==> src/rtl/counter_pkg.sv <==
// Shared types and BCD digit-ripple helpers for the up/down counter core.
// Helpers work on a fixed-size vector; callers pass the live digit count.
package counter_pkg;

    localparam logic MODE_BIN = 1'b0;
    localparam logic MODE_BCD = 1'b1;

    localparam int unsigned BCD_MAX_DIGITS = 16;
    localparam int unsigned BCD_BITS       = 4 * BCD_MAX_DIGITS;

    typedef logic [BCD_BITS-1:0] bcd_vec_t;

    typedef struct packed {
        logic     carry;
        bcd_vec_t value;
    } bcd_res_t;

    typedef enum logic [2:0] {
        ACT_IDLE,
        ACT_LOAD,
        ACT_MODE_CHG,
        ACT_HOLD,
        ACT_STEP
    } action_t;

    // carry is set only when every live digit was 9, i.e. the count wrapped to 0
    function automatic bcd_res_t bcd_inc(input bcd_vec_t v, input int unsigned digits);
        bcd_res_t   r;
        logic       c;
        logic [3:0] nib;
        r = '0;
        c = 1'b1;
        for (int unsigned i = 0; i < BCD_MAX_DIGITS; i++) begin
            if (i < digits) begin
                nib = v[4*i +: 4];
                if (c) begin
                    if (nib >= 4'd9) begin
                        nib = 4'd0;
                    end else begin
                        nib = nib + 4'd1;
                        c   = 1'b0;
                    end
                end
                r.value[4*i +: 4] = nib;
            end
        end
        r.carry = c;
        return r;
    endfunction

    function automatic bcd_res_t bcd_dec(input bcd_vec_t v, input int unsigned digits);
        bcd_res_t   r;
        logic       b;
        logic [3:0] nib;
        r = '0;
        b = 1'b1;
        for (int unsigned i = 0; i < BCD_MAX_DIGITS; i++) begin
            if (i < digits) begin
                nib = v[4*i +: 4];
                if (b) begin
                    if (nib == 4'd0) begin
                        nib = 4'd9;
                    end else begin
                        nib = nib - 4'd1;
                        b   = 1'b0;
                    end
                end
                r.value[4*i +: 4] = nib;
            end
        end
        r.carry = b;
        return r;
    endfunction

    function automatic bcd_vec_t bcd_clamp(input bcd_vec_t v, input int unsigned digits);
        bcd_vec_t   r;
        logic [3:0] nib;
        r = '0;
        for (int unsigned i = 0; i < BCD_MAX_DIGITS; i++) begin
            if (i < digits) begin
                nib = v[4*i +: 4];
                r[4*i +: 4] = (nib > 4'd9) ? 4'd9 : nib;
            end
        end
        return r;
    endfunction

endpackage

==> src/rtl/counter_digit_scan.sv <==
// Free-running multiplexed-display scanner: prescaler, one-hot digit rotate
// and the nibble mux that follows the active digit.
module counter_digit_scan import counter_pkg::*; #(
    parameter int unsigned DIGITS   = 4,
    parameter int unsigned SCAN_DIV = 10
) (
    input  logic                  clk,
    input  logic                  rst_n,
    input  logic [4*DIGITS-1:0]   nibbles,
    output logic [DIGITS-1:0]     digit_sel,
    output logic [3:0]            digit_val
);

    logic [SCAN_DIV-1:0] prescaler;
    logic [DIGITS-1:0]   sel_rot;

    // rotate left: bit i takes bit i-1, MSB wraps to LSB
    always_comb begin
        sel_rot = '0;
        for (int unsigned i = 0; i < DIGITS; i++) begin
            sel_rot[i] = digit_sel[(i + DIGITS - 1) % DIGITS];
        end
    end

    always_ff @(posedge clk or negedge rst_n) begin
        if (!rst_n) begin
            prescaler <= '0;
            digit_sel <= DIGITS'(1);
        end else begin
            prescaler <= prescaler + SCAN_DIV'(1);
            if (&prescaler) begin
                digit_sel <= sel_rot;
            end
        end
    end

    always_comb begin
        digit_val = '0;
        for (int unsigned i = 0; i < DIGITS; i++) begin
            if (digit_sel[i]) begin
                digit_val = digit_val | nibbles[4*i +: 4];
            end
        end
    end

endmodule

==> src/rtl/updown_counter_bcd.sv <==
// Up/down counter core with binary or packed-BCD counting, load, wrap/saturate,
// terminal-count pulse, sticky overflow and a display digit scanner.
module updown_counter_bcd import counter_pkg::*; #(
    parameter int unsigned WIDTH    = 16,
    parameter int unsigned DIGITS   = 4,
    parameter int unsigned SCAN_DIV = 10
) (
    input  logic              clk,
    input  logic              rst_n,
    input  logic              en,
    input  logic              up_down,
    input  logic              hold,
    input  logic              mode,
    input  logic              sat,
    input  logic              load,
    input  logic [WIDTH-1:0]  load_val,
    input  logic              clr_ovf,
    output logic [WIDTH-1:0]  count,
    output logic              tc,
    output logic              ovf,
    output logic [DIGITS-1:0] digit_sel,
    output logic [3:0]        digit_val
);

    localparam int unsigned BCD_W = 4 * DIGITS;

    if (DIGITS < 1 || DIGITS > BCD_MAX_DIGITS || WIDTH < BCD_W) begin : g_param_check
        $error("updown_counter_bcd: need 1 <= DIGITS <= 16 and WIDTH >= 4*DIGITS");
    end

    logic [WIDTH-1:0] count_q, count_d;
    logic             mode_q;
    logic             tc_q, tc_d;
    logic             ovf_q, ovf_d;

    action_t          action;
    bcd_vec_t         bcd_cur, bcd_ld_in, bcd_ld;
    bcd_res_t         bcd_up, bcd_dn;
    logic [WIDTH-1:0] load_d;
    logic [WIDTH-1:0] step_val;
    logic             boundary;

    always_comb begin
        bcd_cur                = '0;
        bcd_cur[BCD_W-1:0]     = count_q[BCD_W-1:0];
        bcd_ld_in              = '0;
        bcd_ld_in[BCD_W-1:0]   = load_val[BCD_W-1:0];
    end

    assign bcd_up = bcd_inc(bcd_cur, DIGITS);
    assign bcd_dn = bcd_dec(bcd_cur, DIGITS);
    assign bcd_ld = bcd_clamp(bcd_ld_in, DIGITS);

    // BCD loads drop everything above the live digits
    always_comb begin
        load_d = load_val;
        if (mode == MODE_BCD) begin
            load_d             = '0;
            load_d[BCD_W-1:0]  = bcd_ld[BCD_W-1:0];
        end
    end

    always_comb begin
        if (load)                action = ACT_LOAD;
        else if (mode != mode_q) action = ACT_MODE_CHG;
        else if (hold)           action = ACT_HOLD;
        else if (en)             action = ACT_STEP;
        else                     action = ACT_IDLE;
    end

    // a step only happens with mode == mode_q, so mode_q selects the arithmetic
    always_comb begin
        step_val = count_q;
        boundary = 1'b0;
        if (mode_q == MODE_BCD) begin
            step_val = '0;
            if (up_down) begin
                step_val[BCD_W-1:0] = bcd_up.value[BCD_W-1:0];
                boundary            = bcd_up.carry;
            end else begin
                step_val[BCD_W-1:0] = bcd_dn.value[BCD_W-1:0];
                boundary            = bcd_dn.carry;
            end
        end else begin
            if (up_down) begin
                step_val = count_q + WIDTH'(1);
                boundary = &count_q;
            end else begin
                step_val = count_q - WIDTH'(1);
                boundary = ~|count_q;
            end
        end
    end

    always_comb begin
        count_d = count_q;
        tc_d    = 1'b0;
        ovf_d   = clr_ovf ? 1'b0 : ovf_q;
        case (action)
            ACT_LOAD:     count_d = load_d;
            ACT_MODE_CHG: count_d = '0;
            ACT_STEP: begin
                tc_d = boundary;
                if (boundary) begin
                    ovf_d = 1'b1;
                end
                if (!(boundary && sat)) begin
                    count_d = step_val;
                end
            end
            default: ;
        endcase
    end

    always_ff @(posedge clk or negedge rst_n) begin
        if (!rst_n) begin
            count_q <= '0;
            mode_q  <= MODE_BIN;
            tc_q    <= 1'b0;
            ovf_q   <= 1'b0;
        end else begin
            count_q <= count_d;
            mode_q  <= mode;
            tc_q    <= tc_d;
            ovf_q   <= ovf_d;
        end
    end

    assign count = count_q;
    assign tc    = tc_q;
    assign ovf   = ovf_q;

    counter_digit_scan #(
        .DIGITS   (DIGITS),
        .SCAN_DIV (SCAN_DIV)
    ) u_scan (
        .clk       (clk),
        .rst_n     (rst_n),
        .nibbles   (count_q[BCD_W-1:0]),
        .digit_sel (digit_sel),
        .digit_val (digit_val)
    );

endmodule

==> config.mk <==
export PLATFORM = asap7
export DESIGN_NAME = updown_counter_bcd
export DESIGN_NICKNAME = d
export VERILOG_FILES = /design/src/rtl/counter_pkg.sv /design/src/rtl/counter_digit_scan.sv /design/src/rtl/updown_counter_bcd.sv
export SDC_FILE = /design/constraint.sdc
export NUM_CORES = 1
export LEC_CHECK = 0
export ABC_AREA = 1
export ABC_CLOCK_PERIOD_IN_PS = 525
export BUFFER_PORTS_ARGS = -buffer_cell BUFx2_ASAP7_75t_R
export CORE_ASPECT_RATIO = 0.75
export CORE_MARGIN = 1
export CORE_UTILIZATION = 60
export CORNER = WC
export CTS_CLUSTER_SIZE = 16
export DETAILED_ROUTE_END_ITERATION = 8
export PLACE_DENSITY_LB_ADDON = 0.2
export SYNTH_ARGS = -nofsm -noshare
export SYNTH_HDL_FRONTEND = slang
export SYNTH_HIERARCHICAL = 1
export SYNTH_MINIMUM_KEEP_SIZE = 0
export SYNTH_SLANG_ARGS = --single-unit
==> constraint.sdc <==
# times in ps, capacitances in fF
create_clock -name clk -period 525 [get_ports clk]
set_clock_uncertainty 5 [all_clocks]
set_input_delay 26.25 -clock clk [delete_from_list [all_inputs] [get_ports clk]]
set_output_delay 26.25 -clock clk [all_outputs]
set_load 5 [all_outputs]
# Word level (Yosys, flattened, before mapping)
# Index checks and enable logic that the tools add are counted.
# classes
add_sub_neg	11
n_lt_le_gt_ge	8
n_eq_ne	11
muxes	53
n_bitwise	3
n_reduce_logical	14
# ops
cell	n
4-bit two-way mux	22
16-bit two-way mux	5
16-bit case mux with 3 select lines	1
4-bit != test (second input constant)	6
1-bit two-way mux	21
16-bit by 1-bit adder with 16-bit output (second input constant)	1
4-bit by 1-bit adder with 4-bit output (second input constant)	4
4-bit >= comparator (second input constant)	4
4-bit greater-than comparator (second input constant)	4
4-bit logical NOT	4
16-bit AND reduction	1
16-bit OR reduction	1
16-bit by 1-bit subtractor with 16-bit output (second input constant)	1
4-bit by 1-bit subtractor with 4-bit output (second input constant)	4
3-bit two-way mux	4
4-bit bitwise OR	3
4-bit AND reduction	3
10-bit by 1-bit adder with 10-bit output (second input constant)	1
10-bit AND reduction	1
3-bit by 1-bit == test with 1-bit output (second input constant)	1
3-bit by 2-bit == test with 1-bit output (second input constant)	1
3-bit == test (second input constant)	1
3-bit nonzero test	1
2-bit != test (second input constant)	1
4 further kinds	4
# word_totals
reg_bits	33
input_bits	25
output_inout_bits	26
wordCells	109

# Longest topological paths before layout
# Gate-level depths: netlist of the first run.
# depth
depth_word	10
ltp_mapped	13
depth_no_buf	11

# Modules after synthesis
# Netlist of the first run, hierarchy kept.
# by_module_without_submodules
module	instances	cells_each	area_per_inst_um2	seq_area_each_um2
updown_counter_bcd	1	424	46.583	7.203
counter_digit_scan	1	75	11.708	5.307

# Worst setup path before layout of the first run
# OpenSTA, ideal clock, no wires.
# synth_path
kind	reg-to-reg
startpoint	register count_q[0] (netlist: count[0])
endpoint	register count_q[8] (netlist: count[8])
setup_ps	36.5
t_arrival_ps	476.5
t_required_ps	483.5
setup_slack_ps	7.0
path_stages_with_launch	13
path_buffers	1
period_less_slack_ps	518.0
cell_sequence	DFFASRHQNx1 -> BUFx3 -> INVx1 -> FAx1 -> INVx1 -> NAND2x1 -> OAI21x1 -> NAND2x1 -> NAND2x1 -> XOR2x2 -> NAND2x1 -> AOI21x1 -> OAI21x1
# synth_between
elab_chain_len	10
elab_cells_between_ends	27
classes_between	add/sub: 2; order compare: 1; eq/ne: 3; mux: 15; reduce/logical: 6
# synth_lines
item	line_no	text
start, declared	updown_counter_bcd.sv:31	logic [WIDTH-1:0] count_q, count_d;
start signal, assigned	updown_counter_bcd.sv:122	count_q <= count_d;
4-bit >= comparator or 4-bit logical NOT (tied branches)	counter_pkg.sv:37, counter_pkg.sv:61	
1-bit two-way mux, on equally long branches	counter_pkg.sv:37, counter_pkg.sv:61	
1-bit two-way mux, on equally long branches (3 in a row)	counter_pkg.sv:36, counter_pkg.sv:60	
1-bit two-way mux	updown_counter_bcd.sv:77	if (up_down) begin
1-bit two-way mux	updown_counter_bcd.sv:75	if (mode_q == MODE_BCD) begin
1-bit logical AND	updown_counter_bcd.sv:107	if (!(boundary && sat)) begin
2-bit != test (no source line)	--	
4-bit AND reduction (no source line)	--	
# Several ways; a longest one is shown, not always the timed one. The select of a mux whose other input is x is not followed.
# A chain may end at the register's enable or synchronous reset.

# Worst setup path in the final report of the first run
# layout_path
startpoint	register count_q[6] (netlist: count[6])
endpoint	register count_q[11] (netlist: count[11])
# Same word-level chain as after synthesis.

==> impl_metrics.py, run 1 <==
metrics = {
    "power": {
        "power.density_cell_area_mw_per_mm2": 3513,
        "total_power_w": 0.0002383,
        "clock_power_share_pct": 16.3,
        "seq_power_share_pct": 22.5,
        "power.net_switching_w": 0.0001119,
        "power.share.switching_pct": 46.95,
        "power_report.internal_total_w": 0.0001257,
        "comb_power_share_pct": 61.2,
        "vdd.ir_drop.worst_mv": 1.065,
        "power.leakage_nw": 714.0,
    },
    "clock_tree": {
        "numCtsBuffers": 5,
        "insertion_delay_ps": 79,
        "cts.htree.levels": 2,
        "cts.reportedPaths.clkPinSlew_ps": 29,
        "cts_tree": "done",
        "cts_root_buffer": "BUFx4",
        "cts_max_path_buffers": 2,
        "tritoncts_num_sinks": 33,
    },
    "setup_path": {
        "cp.required_ps": 570,
        "largest_delay_contributor_family_on_the_critical_path": "flip-flops",
        "crit_path_end_kind": "register",
        "timing.critical_path.cells": "BUFx2, XOR2x2, NAND2x1, NOR2x1, AOI21x1, OAI21x1, AND2x2, OAI21x1, NAND2x1, AOI21x1",
        "critical-path-slowest-cell": "DFFASRHQNx1",
        "worstSetupStartpointType": "register",
        "critical_path_buf_inv_count": 1,
        "worst_path_largest_cell_delay_ps": 128,
        "critPathArrivalTime_ps": 551,
        "worstSetupPathType": "register to register",
        "crit_path_max_fanout": 4,
    },
    "sta": {
        "fin_crit_ps": 505.3,
        "finalSetupTns_ps": 0,
        "timing.final.setup_violations": 0,
        "tightest_slew_ps": 230.7,
        "final.period_utilization_pct": 96.25,
        "clock.fmax_ghz": 1.979,
        "rsz0062_at_grt": "no",
        "relSlewSlack_pct": 27.92,
        "final.setup.worst_slack_ps": 19.69,
        "hold_viol": 0,
        "report.final.slew_viol_count": 0,
    },
    "synth": {
        "synth_seq_area_share_pct": 21.46,
        "asyncSetResetFlopFracSynth_pct": 100.0,
        "syn-mean-instance-area_um2": 0.1168,
        "synthesis.area_um2": 58.29,
        "ys_warn_count": 33,
        "synth.ff_latch_count": 33,
        "netlist-cell-type-count": 36,
        "synthCells": 499,
        "postSynth.topFlopCell": "DFFASRHQNx1",
    },
    "final_layout": {
        "fill_cells": 517,
        "final_common_cell": "BUFx2",
        "num-nets-final": 647,
        "multiInputGateArea_um2": 39.70,
        "seqCellArea_um2": 12.51,
        "most-common-layout-cells": "BUFx2 (102), INVx1 (59), OAI21x1 (53)",
        "drive_gt1_share_pct": 38.06,
        "antennaDiodeCount": 0,
        "areaGrowthSynthToFinish_pct": 16.38,
    },
    "route": {
        "route.detailed.vias_per_inst": 6.974,
        "drc_errors": 0,
        "route.m3.wl_um": 635,
        "dr.first_iter.drc_count": 63,
        "m4_length_um": 216,
        "drtAntennaViolNets": 0,
        "detailed_router_iteration_count_before_antenna_repair": 2,
        "via_count": 4756,
        "top_layer_used": "M5",
        "dr_wl_cell_um": 1.965,
        "route.final.wire_length_um": 1340,
        "wl_m2_um": 468,
    },
    "die": {
        "width_of_the_chip_um": 13.38,
        "fp.dieH_um": 10.54,
        "start_util_pct": 61.41,
        "die-area_um2": 141.0,
        "boundaryPins": 51,
        "rows": 31,
        "core_area_um2": 94.92,
    },
    "place": {
        "gp_congestion": 0.5913,
        "place_hpwl_um": 1118,
        "io_buffer_count": 50,
        "place_worst_setup_slack_ps": 6.344,
    },
    "run_status": {
        "outcome": "complete, no violations",
    },
    "flow_run": {
        "timing.max_cap.violations": 0,
    },
    "min_path": {
        "worst_hold_path_type": "input port to register",
    },
    "global_route": {
        "grt_pass1_wl_um": 2070,
        "global_route.overflow_total": 0,
        "grt.total_usage_pct": 11.67,
        "maximum_number_of_pins_on_one_net_before_global_route_repair": 34,
        "via_count_of_the_first_global_routing_pass": 4248,
    },
}
## cells in the mapped netlist (2+ instances only)
| library cell | count | area, um2 |
|---|---|---|
| OAI22x1 | 3 | 0.4374 |
| NOR2x2 | 6 | 0.8748 |
| NAND2x1 | 50 | 4.374 |
| DFFASRHQNx1 | 33 | 12.51 |
| INVx3 | 2 | 0.1458 |
| NAND2x2 | 9 | 1.312 |
| AO21x1 | 22 | 1.925 |
| OA211x2 | 7 | 0.8165 |
| BUFx2 | 6 | 0.4374 |
| BUFx4f | 3 | 0.3499 |
| XOR2x2 | 24 | 3.849 |
| OR2x2 | 2 | 0.1750 |
| AO32x1 | 3 | 0.3499 |
| BUFx3 | 8 | 0.6998 |
| INVx2 | 11 | 0.6415 |
| TIEHIx1 | 2 | 0.08748 |
| NOR2x1 | 50 | 4.374 |
| AO22x1 | 5 | 0.6561 |
| BUFx6f | 7 | 1.021 |
| NOR3x1 | 7 | 1.123 |
| AND3x1 | 11 | 0.9623 |
| OR3x1 | 7 | 0.6124 |
| NAND3x1 | 6 | 0.9623 |
| XNOR2x2 | 2 | 0.3208 |
| OA21x2 | 20 | 2.041 |
| INVx1 | 60 | 2.624 |
| OAI21x1 | 52 | 6.065 |
| AND2x2 | 37 | 3.237 |
| AOI21x1 | 37 | 4.316 |
## tightest hold or removal path, stage by stage
cell	delay (ps)
BUFx2	24
OAI21x1	17
OA21x2	29
OAI21x1	12
## sequential cells by signal, indices dropped and copies added (netlist names)
name,count
mode_q,1
tc,1
u_scan/digit_sel,4
count,16
u_scan/prescaler,10
ovf,1
## cell families after synthesis
group	after synthesis	synth area share [%]
buffers and inverters	99	10.48
DFF	33	21.46
and+or+nand+nor	186	31.07
xor gates and xnor gates	27	7.454
adders and majority gates	1	0.3502
AOI/OAI and AO/OA	151	29.04
other	2	0.1501
## final cells by class
| class | count | area share [%] |
|---|---|---|
| inverter | 75 | 5.330 |
| sequential | 33 | 18.44 |
| timing repair buffer | 107 | 11.86 |
| tie | 33 | 2.128 |
| tap | 62 | 2.665 |
| clock buffer | 6 | 1.053 |
| multi-input combinational | 366 | 58.52 |
## path summary, 6_finish.rpt
kind                                           from                   to  slack (ps)  cells past startpoint
worst max-delay path                       count[6]            count[11]          20                     10
worst min-delay path                    load_val[4]             count[4]           1                      4
worst max register to register             count[6]            count[11]          20                     10
worst min register to register  u_scan/prescaler[0]  u_scan/prescaler[0]          85                      0
max in group asynchronous                     rst_n  u_scan/digit_sel[0]         402                      2
min in group asynchronous                     rst_n  u_scan/prescaler[2]           2                      2
## power by group through the flow
stage / Clock, W / Combinational (W) / Sequential (W)
after floorplan: 0 / 0.000121 / 0.0000512
after global placement: 0 / 0.000141 / 0.0000545
after detailed placement: 0 / 0.000143 / 0.0000546
after CTS: 0.0000386 / 0.000144 / 0.0000535
after global routing: 0.0000406 / 0.000152 / 0.0000539
final: 0.0000389 / 0.000146 / 0.0000536
## metal layers
| metal | vias up | GRT usage, % |
|---|---|---|
| M3 | 376 | 22.90 |
| M6 | 0 | 0 |
| M2 | 2547 | 28.96 |
| M1 | 1810 | - |
| M4 | 23 | 3.304 |
| M7 | - | 0 |
| M5 | 0 | 1.507 |
## metrics by stage
step	hold slack (ps)	utilization, %	area [um2]	cells
after floorplan	-21.59	-	59.65	530
after global placement	38.24	69.40	65.87	660
after detailed placement	38.83	69.40	65.87	660
after CTS	1.727	70.84	67.24	675
after global routing	1.722	71.47	67.84	682
final	1.092	71.47	67.84	682
## repair_timing
| item | CTS | global route |
|---|---|---|
| endpoints found under the hold margin | 37 | 0 |
| hold buffers | 9 | 0 |
| setup endpoints to repair | 0 | 11 |
| resized for setup | 0 | 2 |
| setup buffers | 0 | 6 |
No activity file was read; power rests on OpenSTA's default activity.
==> inputs of run 2 (changes only) <==
--- a/config.mk
+++ b/config.mk
@@ -12,6 +12,7 @@
 export CORE_MARGIN = 1
 export CORE_UTILIZATION = 60
 export CORNER = WC
+export CTS_BUF_LIST = BUFx4_ASAP7_75t_R BUFx8_ASAP7_75t_R BUFx16f_ASAP7_75t_R
 export CTS_CLUSTER_SIZE = 16
 export DETAILED_ROUTE_END_ITERATION = 8
 export PLACE_DENSITY_LB_ADDON = 0.2
==> run 2 against run 1 <==
  * Largest power group unchanged
  * Hold slack better by 0.90 ps
  * Fmax about the same
  * Sequential share of layout area barely moved
  * Largest cell class unchanged
  * Combinational power barely moved
  * Die area stayed put
==> impl_metrics.py, run 2 (synthesized netlist as in run 1, its figures left out) <==
metrics = {
    "route": {
        "detailed_router_iteration_count_before_antenna_repair": 3,
        "drc_errors": 0,
        "dr.first_iter.drc_count": 61,
        "route.detailed.vias_per_inst": 6.962,
        "route.final.wire_length_um": 1337,
        "via_count": 4755,
        "dr_wl_cell_um": 1.958,
        "drtAntennaViolNets": 0,
    },
    "die": {
        "boundaryPins": 51,
        "rows": 31,
        "start_util_pct": 61.41,
        "width_of_the_chip_um": 13.38,
        "core_area_um2": 94.92,
        "fp.dieH_um": 10.54,
        "die-area_um2": 141.0,
    },
    "setup_path": {
        "worst_path_largest_cell_delay_ps": 128,
        "critical_path_buf_inv_count": 1,
        "critical-path-slowest-cell": "DFFASRHQNx1",
        "crit_path_max_fanout": 4,
        "worst-r2r-setup-slack_ps": 20,
        "crit_path_end_kind": "register",
        "cp.required_ps": 571,
        "largest_delay_contributor_family_on_the_critical_path": "flip-flops",
        "timing.critical_path.cells": "BUFx2, XOR2x2, NAND2x1, NOR2x1, AOI21x1, OAI21x1, AND2x2, OAI21x1, NAND2x1, AOI21x1",
        "worstSetupPathType": "register to register",
        "critPathArrivalTime_ps": 552,
        "worstSetupStartpointType": "register",
    },
    "clock_tree": {
        "cts_max_path_buffers": 2,
        "cts.htree.levels": 2,
        "numCtsBuffers": 5,
        "cts.reportedPaths.clkPinSlew_ps": 28,
        "tritoncts_num_sinks": 33,
        "cts_tree": "done",
        "insertion_delay_ps": 79,
        "cts_root_buffer": "BUFx4",
    },
    "sta": {
        "timing.hold.ws_ps": 1.994,
        "final.period_utilization_pct": 96.23,
        "tightest_slew_ps": 232.5,
        "clock.fmax_ghz": 1.979,
        "relSlewSlack_pct": 27.33,
        "final.setup.worst_slack_ps": 19.77,
        "hold_viol": 0,
        "finalSetupTns_ps": 0,
        "fin_crit_ps": 505.2,
        "report.final.slew_viol_count": 0,
        "timing.final.setup_violations": 0,
    },
    "global_route": {
        "via_count_of_the_first_global_routing_pass": 4255,
        "grt_most_used_layer": "M2",
        "global_route.overflow_total": 0,
        "grt_pass1_wl_um": 2073,
        "gr-usage-m3_pct": 22.85,
        "global_route.usage.m4_pct": 3.304,
        "grt.total_usage_pct": 11.76,
        "maximum_number_of_pins_on_one_net_before_global_route_repair": 34,
        "m2_demand_to_capacity_share_in_global_routing_pct": 29.04,
    },
    "place": {
        "dp.cells": 660,
        "gp_congestion": 0.5913,
        "io_buffer_count": 50,
        "place_worst_setup_slack_ps": 6.344,
        "place_hpwl_um": 1118,
    },
    "final_layout": {
        "areaGrowthSynthToFinish_pct": 16.26,
        "fill_cells": 523,
        "final_cells": 683,
        "num-nets-final": 648,
        "antennaDiodeCount": 0,
        "drive_gt1_share_pct": 38.16,
        "most-common-layout-cells": "BUFx2 (103), INVx1 (59), OAI21x1 (53)",
        "final_common_cell": "BUFx2",
        "max_ffs_per_register": 16,
    },
    "run_status": {
        "outcome": "complete, no violations",
    },
    "min_path": {
        "worst_hold_path_type": "input port to register",
    },
    "power": {
        "power.leakage_nw": 711.4,
        "power.density_cell_area_mw_per_mm2": 3427,
        "total_power_w": 0.0002323,
        "vdd.ir_drop.worst_mv": 0.9515,
    },
    "flow_run": {
        "timing.max_cap.violations": 0,
    },
}
==> run 2: cell count changes in the layout (fill, tap and decap cells not counted), sizes merged <==
cell,delta
INV,+1
==> run 2: power breakdown <==
| group | internal, W | switching (W) |
|---|---|---|
| registers | 0.0000463 | 0.00000726 |
| clock network | 0.0000139 | 0.0000191 |
| logic | 0.0000598 | 0.0000852 |
==> run 2: final cells by class <==
cell class	instances	area (um2)	area share, %
Tie cell	33	1.443	2.130
Clock inverter	1	0.05832	0.08606
Sequential cell	33	12.51	18.46
Timing Repair Buffer	108	8.121	11.98
Inverter	75	3.616	5.336
Tap cell	62	1.808	2.668
Multi-Input combinational cell	366	39.70	58.58
Clock buffer	5	0.5103	0.7530
==> run 2: tightest hold or removal path: cells and delay by family <==
family | cells | cell delay, ps
compound gates | 3 | 58
buf+inv | 1 | 24
==> run 2: routing by layer <==
metal | vias to the layer above | part of all wire [%] | wire length (um)
M1 | 1812 | - | -
M2 | 2550 | 35 | 466
M3 | 365 | 47 | 632
M4 | 28 | 16 | 214
M5 | 0 | 1.7 | 23
M6 | 0 | 0 | 0
M7 | - | 0 | 0
==> run 2: what timing repair did <==
item,4_1_cts,5_1_grt
resized for setup,0,2
setup endpoints to repair,0,11
endpoints found under the hold margin,37,1
hold buffers,9,1
setup buffers,0,6
==> run 2: per-stage QoR <==
stage	instance area, um2	util [%]
6_report	67.77	71.40
5_1_grt	67.77	71.40
4_1_cts	67.10	70.69
3_5_place_dp	65.87	69.40
3_3_place_gp	65.87	69.40
2_1_floorplan	59.65	-
==> run 2: path summary, 6_finish.rpt <==
check	start	endpoint	cells after the start
min in group asynchronous	rst_n	u_scan/prescaler[0]	2
max	count[6]	count[11]	10
min	load_val[4]	count[4]	4
min reg2reg	u_scan/prescaler[0]	u_scan/prescaler[0]	0
max reg2reg	count[6]	count[11]	10
max in group asynchronous	rst_n	u_scan/digit_sel[0]	2
